**src/rtl/pca_pkg.sv**
```systemverilog
// Shared types and helpers for the pivot search engine: FSM state encoding,
// index-width helper and the result bundle layout at the default configuration.
package pca_pkg;

  typedef enum logic [1:0] {
    IDLE   = 2'd0,
    SCAN   = 2'd1,
    RESULT = 2'd2
  } pse_state_e;

  function automatic int idx_width(input int n);
    return (n < 2) ? 1 : $clog2(n);
  endfunction

  localparam int PSE_DEF_N     = 4;
  localparam int PSE_DEF_W     = 8;
  localparam int PSE_DEF_IDX_W = idx_width(PSE_DEF_N);

  typedef struct packed {
    logic [PSE_DEF_IDX_W-1:0] p;
    logic [PSE_DEF_IDX_W-1:0] q;
    logic [PSE_DEF_W-1:0]     c_pq;
    logic [PSE_DEF_W-1:0]     c_pp;
    logic [PSE_DEF_W-1:0]     c_qq;
    logic                     converged;
  } pse_result_t;

endpackage

```
**src/rtl/pivot_search_engine_if.sv**
```systemverilog
// Element stream in, pivot result out. The engine is the slave on this bus.
interface pivot_search_engine_if #(
  parameter int MATRIX_SIZE = 4,
  parameter int DATA_SIZE   = 8,
  localparam int IDX_W      = pca_pkg::idx_width(MATRIX_SIZE)
);
  logic                 in_valid;
  logic                 in_ready;
  logic [DATA_SIZE-1:0] in_data;
  logic                 out_valid;
  logic                 out_ready;
  logic [IDX_W-1:0]     p;
  logic [IDX_W-1:0]     q;
  logic [DATA_SIZE-1:0] c_pq;
  logic [DATA_SIZE-1:0] c_pp;
  logic [DATA_SIZE-1:0] c_qq;
  logic                 converged;
  logic [15:0]          sweep_count;

  modport master (
    output in_valid, in_data, out_ready,
    input  in_ready, out_valid, p, q, c_pq, c_pp, c_qq, converged, sweep_count
  );

  modport slave (
    input  in_valid, in_data, out_ready,
    output in_ready, out_valid, p, q, c_pq, c_pp, c_qq, converged, sweep_count
  );
endinterface

```
**src/rtl/pse_abs_cmp.sv**
```systemverilog
// Two's-complement magnitude and strict greater-than against the running max.
// The most-negative input maps to 2^(DATA_SIZE-1), which still fits unsigned.
module pse_abs_cmp #(
  parameter int DATA_SIZE = 8
) (
  input  logic [DATA_SIZE-1:0] data,
  input  logic [DATA_SIZE-1:0] cur_max,
  output logic [DATA_SIZE-1:0] mag,
  output logic                 gt
);
  assign mag = data[DATA_SIZE-1] ? DATA_SIZE'(~data + 1'b1) : data;
  assign gt  = mag > cur_max;
endmodule

```
**src/rtl/pivot_search_engine.sv**
```systemverilog
// Streaming Jacobi pivot finder: scans one row-major matrix per frame.
// Optional macro PSE_SWEEP_COUNTER_EN enables the completed-search counter.
module pivot_search_engine
  import pca_pkg::*;
#(
  parameter int          MATRIX_SIZE = 4,
  parameter int          DATA_SIZE   = 8,
  parameter int unsigned THRESHOLD   = 1,
  localparam int         IDX_W       = idx_width(MATRIX_SIZE)
) (
  input logic clk,
  input logic rst,
  pivot_search_engine_if.slave bus
);

  localparam logic [1:0]       S_IDLE   = 2'(IDLE);
  localparam logic [1:0]       S_SCAN   = 2'(SCAN);
  localparam logic [1:0]       S_RESULT = 2'(RESULT);
  localparam logic [IDX_W-1:0] LAST     = IDX_W'(MATRIX_SIZE - 1);

  logic [1:0]           state;
  logic                 ready_q;
  logic [IDX_W-1:0]     row, col;
  logic [DATA_SIZE-1:0] max_mag, mag;
  logic                 gt;
  logic [IDX_W-1:0]     best_p, best_q;
  logic [DATA_SIZE-1:0] best_val;
  logic [DATA_SIZE-1:0] diag [MATRIX_SIZE];
  logic [IDX_W-1:0]     res_p, res_q;
  logic [DATA_SIZE-1:0] res_pq, res_pp, res_qq;
  logic                 res_conv;
  logic                 accept, last_beat, first_cand, finish;
  logic [DATA_SIZE-1:0] qq_val;

  pse_abs_cmp #(.DATA_SIZE(DATA_SIZE)) u_abs (
    .data    (bus.in_data),
    .cur_max (max_mag),
    .mag     (mag),
    .gt      (gt)
  );

  assign accept     = bus.in_valid && ready_q;
  assign last_beat  = (row == LAST) && (col == LAST);
  assign first_cand = (row == '0) && (col == IDX_W'(1));
  assign finish     = accept && last_beat && (state == S_SCAN);
  // diag[N-1] arrives on the final beat itself, so forward it when q is the last index
  assign qq_val     = (best_q == LAST) ? bus.in_data : diag[best_q];

  always_ff @(posedge clk or posedge rst) begin
    if (rst) begin
      state   <= S_IDLE;
      ready_q <= 1'b0;
    end else begin
      case (state)
        S_IDLE: begin
          ready_q <= 1'b1;
          if (accept) state <= S_SCAN;
        end
        S_SCAN: begin
          if (accept && last_beat) begin
            state   <= S_RESULT;
            ready_q <= 1'b0;
          end
        end
        S_RESULT: begin
          if (bus.out_ready) begin
            state   <= S_IDLE;
            ready_q <= 1'b1;
          end
        end
        default: state <= S_IDLE;
      endcase
    end
  end

  always_ff @(posedge clk or posedge rst) begin
    if (rst) begin
      row      <= '0;
      col      <= '0;
      max_mag  <= '0;
      best_p   <= '0;
      best_q   <= IDX_W'(1);
      best_val <= '0;
      for (int i = 0; i < MATRIX_SIZE; i++) diag[i] <= '0;
    end else if (accept) begin
      if (col == LAST) begin
        col <= '0;
        row <= last_beat ? '0 : row + 1'b1;
      end else begin
        col <= col + 1'b1;
      end
      if (row == col) diag[row] <= bus.in_data;
      // (0,1) seeds each frame so no separate per-frame clear is needed
      if (first_cand || ((row < col) && gt)) begin
        max_mag  <= mag;
        best_p   <= row;
        best_q   <= col;
        best_val <= bus.in_data;
      end
    end
  end

  always_ff @(posedge clk or posedge rst) begin
    if (rst) begin
      res_p    <= '0;
      res_q    <= IDX_W'(1);
      res_pq   <= '0;
      res_pp   <= '0;
      res_qq   <= '0;
      res_conv <= 1'b0;
    end else if (finish) begin
      res_p    <= best_p;
      res_q    <= best_q;
      res_pq   <= best_val;
      res_pp   <= diag[best_p];
      res_qq   <= qq_val;
      res_conv <= 32'(max_mag) < THRESHOLD;
    end
  end

`ifdef PSE_SWEEP_COUNTER_EN
  logic [15:0] sweep_q;

  always_ff @(posedge clk or posedge rst) begin
    if (rst) sweep_q <= '0;
    else if ((state == S_RESULT) && bus.out_ready) sweep_q <= sweep_q + 16'd1;
  end

  assign bus.sweep_count = sweep_q;
`else
  assign bus.sweep_count = 16'd0;
`endif

  assign bus.in_ready  = ready_q;
  assign bus.out_valid = (state == S_RESULT);
  assign bus.p         = res_p;
  assign bus.q         = res_q;
  assign bus.c_pq      = res_pq;
  assign bus.c_pp      = res_pp;
  assign bus.c_qq      = res_qq;
  assign bus.converged = res_conv;

endmodule

```
**src/flat_wrapper.sv**
```systemverilog
// flat-port wrapper written by rule: the top's interface ports become plain ports
module pivot_search_engine_flat import pca_pkg::*;
#(
  parameter int          MATRIX_SIZE = 4,
  parameter int          DATA_SIZE   = 8,
  parameter int unsigned THRESHOLD   = 1,
  localparam int         IDX_W       = idx_width(MATRIX_SIZE)
)
  (clk, rst, bus_in_valid, bus_in_data, bus_out_ready, bus_in_ready, bus_out_valid, bus_p, bus_q, bus_c_pq, bus_c_pp, bus_c_qq, bus_converged, bus_sweep_count);
  pivot_search_engine_if #(.MATRIX_SIZE(MATRIX_SIZE), .DATA_SIZE(DATA_SIZE)) bus_i ();
  input logic clk;
  input logic rst;
  input wire logic [$bits(bus_i.in_valid)-1:0] bus_in_valid;
  input wire logic [$bits(bus_i.in_data)-1:0] bus_in_data;
  input wire logic [$bits(bus_i.out_ready)-1:0] bus_out_ready;
  output wire logic [$bits(bus_i.in_ready)-1:0] bus_in_ready;
  output wire logic [$bits(bus_i.out_valid)-1:0] bus_out_valid;
  output wire logic [$bits(bus_i.p)-1:0] bus_p;
  output wire logic [$bits(bus_i.q)-1:0] bus_q;
  output wire logic [$bits(bus_i.c_pq)-1:0] bus_c_pq;
  output wire logic [$bits(bus_i.c_pp)-1:0] bus_c_pp;
  output wire logic [$bits(bus_i.c_qq)-1:0] bus_c_qq;
  output wire logic [$bits(bus_i.converged)-1:0] bus_converged;
  output wire logic [$bits(bus_i.sweep_count)-1:0] bus_sweep_count;
  assign bus_i.in_valid = bus_in_valid;
  assign bus_i.in_data = bus_in_data;
  assign bus_i.out_ready = bus_out_ready;
  assign bus_in_ready = bus_i.in_ready;
  assign bus_out_valid = bus_i.out_valid;
  assign bus_p = bus_i.p;
  assign bus_q = bus_i.q;
  assign bus_c_pq = bus_i.c_pq;
  assign bus_c_pp = bus_i.c_pp;
  assign bus_c_qq = bus_i.c_qq;
  assign bus_converged = bus_i.converged;
  assign bus_sweep_count = bus_i.sweep_count;
  pivot_search_engine #(.MATRIX_SIZE(MATRIX_SIZE), .DATA_SIZE(DATA_SIZE), .THRESHOLD(THRESHOLD)) u_core (.clk(clk), .rst(rst), .bus(bus_i));
endmodule
```
**config.mk**
```make
export PLATFORM = asap7
export DESIGN_NAME = pivot_search_engine_flat
export DESIGN_NICKNAME = d
export VERILOG_FILES = /design/src/rtl/pca_pkg.sv /design/src/rtl/pivot_search_engine_if.sv /design/src/rtl/pse_abs_cmp.sv /design/src/rtl/pivot_search_engine.sv /design/src/flat_wrapper.sv
export SDC_FILE = /design/constraint.sdc
export NUM_CORES = 1
export LEC_CHECK = 0
export ABC_AREA = 1
export BUFFER_PORTS_ARGS = -buffer_cell BUFx2_ASAP7_75t_R
export CORE_ASPECT_RATIO = 0.75
export CORE_UTILIZATION = 54
export CORNER = BC
export DETAILED_ROUTE_END_ITERATION = 6
export HOLD_SLACK_MARGIN = 2.0
export PLACE_DENSITY = 0.78
export SYNTH_ARGS = -nofsm -noshare
export SYNTH_HDL_FRONTEND = slang
export SYNTH_SLANG_ARGS = --single-unit
```
**constraint.sdc**
```tcl
# times in ps, capacitances in fF
create_clock -name clk -period 257 [get_ports clk]
set_input_delay 38.55 -clock clk [delete_from_list [all_inputs] [get_ports clk]]
set_output_delay 38.55 -clock clk [all_outputs]
set_load 10 [all_outputs]
```
-- Word level (Yosys, flattened, before mapping)
Cells that the tools add are included.
- flip-flop bits (word level): 88
- bitwise gates (word level): 4
- $add $sub $neg: 3
- muxes and demuxes: 20
- magnitude comparators: 7
- reduce and logical (&&, ||, !) cells: 16
- equality and inequality tests: 10
- operators with widths (kind ; number):
    8-bit 2-to-1 mux ; 7
    8-bit binary-select mux with 2-bit select ; 2
    32-bit bitwise mux ; 1
    8-bit demux with 2-bit select ; 1
    2-bit 2-to-1 mux ; 5
    3-bit greater-or-equal comparator (second input constant) ; 3
    2-bit inverter with 3-bit output ; 3
    8-bit by 1-bit adder with 8-bit output (second input constant) ; 1
    2-bit equality test (second input constant) ; 4
    8-bit > comparator ; 1
    8-bit by 1-bit < comparator with 1-bit output (second input constant) ; 1
    8-bit inverter ; 1
    1-bit logical AND ; 7
    2-bit case mux with 3 select lines ; 1
    2-bit AND reduction ; 3
    3-bit AND reduction ; 2
    2-bit by 1-bit adder with 2-bit output (second input constant) ; 2
    2-bit by 1-bit equality test with 1-bit output (second input constant) ; 2
    2-bit zero test ; 2
    2-bit by 1-bit != test with 1-bit output (second input constant) ; 2
    3-bit by 1-bit < comparator with 1-bit output (second input constant) ; 1
    1-bit case mux with 3 select lines ; 1
    3-bit nonzero test ; 1
    2-bit equality test ; 1
    4 further kinds ; 5

-- Logic depth before layout (Yosys ltp)
Gate-level depths: netlist of run 1.
- word-level depth: 7
- depth in mapped cells: 16

-- Hierarchy
Synthesis of run 1 repeated with hierarchy kept, for this count alone.
- cells, all modules: 655
- area total of the unflattened synthesis: 89.055 um2
- modules (own cells, without submodules) (module ; cells each ; area an instance (um2) ; instances):
    pivot_search_engine ; 568 ; 80.161 ; 1
    pse_abs_cmp ; 87 ; 8.894 ; 1

-- Worst setup path before layout of run 1
Ideal clock, no wire load.
- kind: input to register
- from: input bus_in_data[2]
- to: register u_core.max_mag[3]
- stages: 15
- path buffers: 2
- slack: -23.2 ps
- library setup time: 15.0 ps
- arrival time: 265.2 ps
- cells stage by stage: BUFx4f -> INVx1 -> AOI21x1 -> OAI21x1 -> INVx2 -> OAI21x1 -> NAND2x2 -> AND2x2 -> INVx2 -> OAI21x1 -> NOR2x1 -> OAI21x1 -> BUFx6f -> AOI21x1 -> NOR2x2
- longest elaborated chain between the ends: 7
- ends and longest elaborated chain (what ; RTL line ; source):
    from (decl) ; flat_wrapper.sv:14 ; input wire logic [$bits(bus_i.in_data)-1:0] bus_in_data;
    8-bit inverter ; pse_abs_cmp.sv:11 ; assign mag = data[DATA_SIZE-1] ? DATA_SIZE'(~data + 1'b1) : data;
    8-bit by 1-bit adder with 8-bit output ; pse_abs_cmp.sv:11 ;
    8-bit 2-to-1 mux * ; pse_abs_cmp.sv:11 ;
    8-bit > comparator ; pse_abs_cmp.sv:12 ; assign gt = mag > cur_max;
    1-bit logical AND ; pivot_search_engine.sv:94 ; if (first_cand || ((row < col) && gt)) begin
    1-bit logical OR ; pivot_search_engine.sv:94 ;
    2-bit AND reduction (no line) ; - ;
    to (signal assigned) ; pivot_search_engine.sv:95 ; max_mag <= mag;
    to (decl) ; pivot_search_engine.sv:24 ; logic [DATA_SIZE-1:0] max_mag, mag;
Mark *: on every way between the ends. The rest lies on a longest branch, timed or not.
A chain may end at the register's enable or synchronous reset.

-- Worst setup path in the final report of run 1
- from: register u_core.ready_q (netlist: u_core.bus.in_ready)
- to: register u_core.res_p[0] (netlist: u_core.bus.p[0])
- longest elaborated chain between the ends: 3
- ends and longest elaborated chain (what ; RTL line ; source):
    from (decl) ; pivot_search_engine.sv:22 ; logic ready_q;
    from (signal assigned) ; pivot_search_engine.sv:52 ; ready_q <= 1'b0;
    from (signal assigned) ; pivot_search_engine.sv:56 ; ready_q <= 1'b1;
    from (signal assigned) ; pivot_search_engine.sv:62 ; ready_q <= 1'b0;
    1-bit logical AND ; pivot_search_engine.sv:42 ; assign accept = bus.in_valid && ready_q;
    1-bit logical AND (2 in series) ; pivot_search_engine.sv:45 ; assign finish = accept && last_beat && (state == S_SCAN);
    to (signal assigned) ; pivot_search_engine.sv:112 ; res_p <= best_p;
    to (decl) ; pivot_search_engine.sv:29 ; logic [IDX_W-1:0] res_p, res_q;
No other way between the ends.

==> results.yml, run 1 <==
clock_network:
  cts.reportedPaths.clkPinSlew_ps: 21
  cts-root-buf: "BUFx4"
  clockBufferDepth: 2
  hold_buffers: 0
  clock_latency_ps: 49
  htree_levels: 3
  cts_num_sinks: 87
  cts_setup_buffers: 0
  cts_tree: "built"
  cts.repair.resized: 0
  cts_buffers: 9
global_route:
  overflow: 0
  grt_pass1_wl_um: 2611
  grt_pass1_vias: 5303
  grt_max_degree: 30
  grt.total_usage_pct: 9.807
hold_path:
  hold_class: "in -> async"
floorplanning:
  die_h_um: 12.61
  dieArea_um2: 203.5
  die_w_um: 16.14
  ios: 59
  fp-row-count: 38
  initial_core_util_pct: 56.02
  core_um2: 144.6
sta:
  clock.fmax_mhz: 4234
  slew_headroom_pct: 67.07
  min_period_over_period_pct: 91.90
  setup_viol: 0
  fin_worst_skew_ps: 3.373
  layout_min_cycle_time_ps: 236.2
  hold_viol: 0
  grt_setup_unrepaired: "no"
  tightest_slew_ps: 105.4
  whs_ps: 7.774
  slew_violations: 0
setup_path:
  cp.required_ps: 292
  timing.rr.end: "u_core.bus.p[0]"
  worstReg2RegStart: "u_core.bus.in_ready"
  worst_setup_path_start_kind: "register"
  endpoint: "u_core.bus.p[0]"
  reg2regPathDepth: 9
  crit_chain: "INVx1 -> AND2x6 -> AND3x1 -> NAND2x1 -> NOR2x1 -> AND2x2 -> INVx1 -> BUFx3 -> AO21x1"
  crit_arrival_ps: 271
  r2r_slack_ps: 21
  cp_max_fo: 20
  path_class: "reg -> reg"
  max_stage_delay_ps: 41
  startpoint: "u_core.bus.in_ready"
  cp_slowest_cell: "DFFASRHQNx1"
  crit_top_cell: "INVx1"
  end_kind: "register"
place:
  routabilityCongestion: 0.5593
  dp_hpwl_um: 1228
  port-buffer-count: 42
flow_run:
  drv_cap: 0
layout:
  final_cell_mix: "AO21x1, DFFASRHQNx1, TIEHIx1"
  layout_commonest_cell: "AO21x1"
  n_antenna_cell: 0
  layout-area-overhead-vs-synth_pct: 15.14
  layout.nets: 779
  n_fill_cell: 777
  drive_above_1_share_pct: 23.22
synth:
  synth-seq-area-share_pct: 40.71
  synthArstFlopShare_pct: 100.0
  synth_flop_cell: "DFFASRHQNx1"
  netlist-cell-type-count: 36
  yosys.area_share.simple_pct: 22.50
  synthCells: 609
  synth_xor_xnor_area_share_pct: 1.404
  synthAdderAreaFrac_pct: 0.3240
  synth_compound_area_share_pct: 23.94
  yosys_warnings: 1
  netlist_area_um2: 81.01
  synth_comb_area_leader: "compound AO/OA/AOI/OAI gates"
  ys_seq_elements: 87
  syn_area_per_cell_um2: 0.1330
pwr:
  p_switching_mw: 1.505
  powerDensity_nw_per_um2: 35160
  pwr-share-clk_pct: 9.6
  comb_power_share_pct: 57.5
  vdd_ir_drop_max_mv: 13.57
  power_mw: 3.279
  power.static_leakage_nw: 45.40
  swShare_pct: 45.88
  internal_power_mw: 1.775
  seq_power_share_pct: 32.9
status:
  status: "finished clean"
drt:
  drtIter0Drc: 152
  wl_per_cell_um: 1.900
  m4_length_um: 237
  ant_nets: 0
  drt-pass1-iter-count: 4
  dr_wl_m3_um: 774
  wirelength_um: 1609
  drc_errors: 0
  wl_m2_um: 575
  vias: 5734
  vias_per_cell: 6.770
## how the worst min path moves through the flow
stage | endpoint
after global routing | u_core.state[1]
after detailed placement | u_core.bus.c_pp[2]
after floorplan | u_core.bus.c_pp[0]
after CTS | u_core.state[1]
final | u_core.diag[21]
after global placement | u_core.bus.c_pp[1]
## logic make-up after synthesis
| family | after synthesis |
|---|---|
| AO/OA/AOI/OAI | 199 |
| XOR/XNOR | 7 |
| adder cells (fa/ha/maj) | 2 |
| buffers and inverters | 142 |
| flip-flops | 87 |
| other | 2 |
| AND/OR/NAND/NOR | 170 |
## stage by stage
stage | TNS [ps] | setup WS, ps | std cells | utilization [%] | area (um2)
2_1_floorplan | -185.8 | -19.50 | 710 | - | 85.76
3_3_place_gp | -126.5 | -8.220 | 832 | 63.35 | 91.61
3_5_place_dp | -225.2 | -14.87 | 832 | 63.35 | 91.61
4_1_cts | 0 | 21.74 | 847 | 64.50 | 93.27
5_1_grt | 0 | 12.19 | 847 | 64.50 | 93.27
6_report | 0 | 20.83 | 847 | 64.50 | 93.27
## sequential cells by signal, summed over array words and instances, names as in the netlist
name and count:
u_core.best_q 2, u_core.best_val 8, u_core.bus.converged 1, u_core.row 2, u_core.bus.c_pq 8, u_core.diag 32
u_core.bus.c_qq 8, u_core.bus.in_ready 1, u_core.best_p 2, u_core.bus.q 2, u_core.col 2, u_core.bus.p 2
u_core.bus.c_pp 8, u_core.max_mag 7, u_core.state 2
## cell usage after synthesis, types with 3 or more instances
| cell | number | area, um2 |
|---|---|---|
| AND2x2 | 14 | 1.225 |
| AND3x1 | 19 | 1.662 |
| AO21x1 | 130 | 11.37 |
| AOI21x1 | 31 | 3.616 |
| BUFx2 | 43 | 3.135 |
| BUFx3 | 4 | 0.3499 |
| BUFx4f | 3 | 0.3499 |
| BUFx6f | 3 | 0.4374 |
| DFFASRHQNx1 | 87 | 32.98 |
| INVx1 | 80 | 3.499 |
| INVx2 | 4 | 0.2333 |
| NAND2x1 | 28 | 2.449 |
| NAND3x1 | 6 | 0.9623 |
| NOR2x1 | 62 | 5.424 |
| NOR2x2 | 14 | 2.041 |
| NOR3x1 | 19 | 3.047 |
| OA211x2 | 9 | 1.050 |
| OAI21x1 | 26 | 3.033 |
| XOR2x2 | 6 | 0.9623 |
## per-layer routing
layer  track usage (%)  share of wire [%]  vias to the layer above
M1                   -                  -                     2157
M2               24.04                 36                     3123
M3               19.19                 48                      424
M4               3.475                 15                       28
M5               1.397                1.2                        2
M6                   0               0.19                        0
M7                   0                  0                        -
## worst max-delay path: cells and delay by family, from the launching register on
kind            cells  cell delay (ps)
simple gates        5               84
buf+inv             3               75
flops               1               41
compound gates      1               18
## power groups by stage
stage	combinational [mW]	clock [mW]	sequential, mW
4_1_cts	1.88	0.317	1.07
6_report	1.89	0.316	1.08
3_3_place_gp	1.85	0	1.08
2_1_floorplan	1.67	0	1.04
5_1_grt	1.96	0.333	1.09
3_5_place_dp	1.88	0	1.09
## cell type report
cell class | count | area, um2 | area share (%)
clock buffers | 11 | 1.327 | 1.423
clock inverters | 4 | 0.3353 | 0.3595
inverters | 85 | 3.849 | 4.127
multi-input cells | 378 | 39.07 | 41.89
flip-flops and latches | 87 | 32.98 | 35.36
well taps | 76 | 2.216 | 2.376
tie cells | 103 | 4.505 | 4.830
repair buffers | 103 | 8.981 | 9.630
(Power assumes the default switching activity.)
==> run 2, diff against run 1 <==
--- a/config.mk
+++ b/config.mk
@@ -12,7 +12,7 @@
 export CORNER = BC
 export DETAILED_ROUTE_END_ITERATION = 6
 export HOLD_SLACK_MARGIN = 2.0
-export PLACE_DENSITY = 0.78
+export PLACE_DENSITY = 0.88
 export SYNTH_ARGS = -nofsm -noshare
 export SYNTH_HDL_FRONTEND = slang
 export SYNTH_SLANG_ARGS = --single-unit
==> results.yml, run 2 (same netlist as run 1, synthesis figures left out) <==
floorplanning:
  die_w_um: 16.14
  die_h_um: 12.61
  fp-row-count: 38
  initial_core_util_pct: 56.02
  ios: 59
  dieArea_um2: 203.5
  core_um2: 144.6
pwr:
  internal_power_mw: 1.779
  vdd_ir_drop_max_mv: 12.07
  pwr-share-clk_pct: 9.6
  power_mw: 3.278
  seq_power_share_pct: 32.8
  p_switching_mw: 1.499
  powerDensity_nw_per_um2: 35250
  swShare_pct: 45.72
  comb_power_share_pct: 57.6
  power.static_leakage_nw: 45.25
place:
  postPlaceCellArea_um2: 91.34
  pre_cts_ws_ps: -13.61
  port-buffer-count: 42
  routabilityCongestion: 0.5606
  dp_hpwl_um: 1230
clock_network:
  clockBufferDepth: 2
  htree_levels: 3
  cts_num_sinks: 87
  hold_buffers: 0
  cts.reportedPaths.clkPinSlew_ps: 18
  cts_tree: "built"
  cts_setup_buffers: 0
  cts_buffers: 9
  cts.repair.resized: 0
  clock_latency_ps: 50
  cts-root-buf: "BUFx4"
drt:
  wl_m2_um: 560
  wirelength_um: 1604
  ant_nets: 0
  top_layer_used: "M5"
  drc_errors: 0
  vias: 5807
  m4_length_um: 229
  wl_per_cell_um: 1.896
  dr_wl_m3_um: 793
  drt-pass1-iter-count: 4
  vias_per_cell: 6.864
  drtIter0Drc: 131
setup_path:
  crit_top_cell: "INVx1"
  critPathBufInv: 3
  crit_chain: "INVx1 -> AND2x6 -> AND3x1 -> NAND2x1 -> NOR2x1 -> AND2x2 -> INVx1 -> BUFx3 -> AO21x1 -> OAI21x1"
  cp.required_ps: 292
  cp_slowest_cell: "DFFASRHQNx1"
  cp_max_fo: 13
  r2r_slack_ps: 17
  worst_setup_path_start_kind: "register"
  path_class: "reg -> reg"
  crit_arrival_ps: 275
  crit_family: "simple AND/OR/NAND/NOR gates"
  max_stage_delay_ps: 40
  end_kind: "register"
sta:
  tns_ps: 0
  fin_worst_skew_ps: 4.074
  worst_slack_ps: 17.32
  min_period_over_period_pct: 93.26
  hold_viol: 0
  grt_setup_unrepaired: "no"
  slew_headroom_pct: 64.25
  tightest_slew_ps: 114.4
  slew_violations: 0
  setup_viol: 0
  layout_min_cycle_time_ps: 239.7
  clock.fmax_mhz: 4172
layout:
  drive_above_1_share_pct: 23.12
  multi_input_area_um2: 39.07
  post-route-util_pct: 64.31
  layout.nets: 778
  layout-area-overhead-vs-synth_pct: 14.80
  layout_commonest_cell: "AO21x1"
  n_antenna_cell: 0
  stdcell_area_um2: 92.99
  regMostFlops: "u_core.diag"
  largest_reg_flops: 32
  register_area_um2: 32.98
  final_cell_mix: "AO21x1, DFFASRHQNx1, TIEHIx1"
  n_fill_cell: 691
global_route:
  grt_max_degree: 32
  grt_pass1_vias: 5317
  overflow: 0
  grt_pass1_wl_um: 2601
  grt.total_usage_pct: 9.712
status:
  status: "finished clean"
flow_run:
  drv_cap: 0
hold_path:
  hold_class: "in -> reg"
[run 2: path summary, 6_finish.rpt]
kind | to | cells past startpoint | startpoint
setup / recovery | u_core.bus.c_pp[2] | 10 | u_core.bus.in_ready
setup reg to reg | u_core.bus.c_pp[2] | 10 | u_core.bus.in_ready
hold / removal | u_core.state[1] | 3 | bus_out_ready
hold reg to reg | u_core.bus.c_pp[2] | 1 | u_core.bus.c_pp[2]
max in group asynchronous | u_core.diag[21] | 3 | rst
min in group asynchronous | u_core.bus.c_qq[4] | 2 | rst
[run 2: final cells by class]
cell class                 count  area share (%)
tap                           76           2.383
multi-input combinational    378           42.02
clock inverter                 2          0.1881
tie                          103           4.845
clock buffer                  13           1.584
inverter                      85           4.139
sequential                    87           35.47
timing repair buffer         102           9.376
[run 2: worst reg2reg max path, stage by stage, from the launching register on]
cell and delay (ps):
DFFASRHQNx1 40, INVx1 19, AND2x6 22, AND3x1 22, NAND2x1 12, NOR2x1 12, AND2x2 30, INVx1 16
BUFx3 23, AO21x1 24, OAI21x1 7
[run 2: layer usage]
| metal | track usage [%] | up-vias |
|---|---|---|
| M4 | 3.129 | 36 |
| M1 | - | 2156 |
| M3 | 19.55 | 437 |
| M5 | 1.457 | 0 |
| M6 | 0 | 0 |
| M7 | 0 | - |
| M2 | 23.40 | 3178 |
[run 2: per-stage QoR]
step / hold slack, ps / cells
2_1_floorplan: 36.89 / 710
3_3_place_gp: 37.73 / 831
3_5_place_dp: 38.03 / 831
4_1_cts: 7.773 / 846
5_1_grt: 6.136 / 846
6_report: 8.279 / 846
[run 2: power groups by stage]
| stage | clock network (mW) | logic [mW] | registers [mW] |
|---|---|---|---|
| 2_1_floorplan | 0 | 1.67 | 1.04 |
| 3_3_place_gp | 0 | 1.85 | 1.08 |
| 3_5_place_dp | 0 | 1.88 | 1.09 |
| 4_1_cts | 0.314 | 1.88 | 1.07 |
| 5_1_grt | 0.328 | 1.96 | 1.09 |
| 6_report | 0.315 | 1.89 | 1.07 |
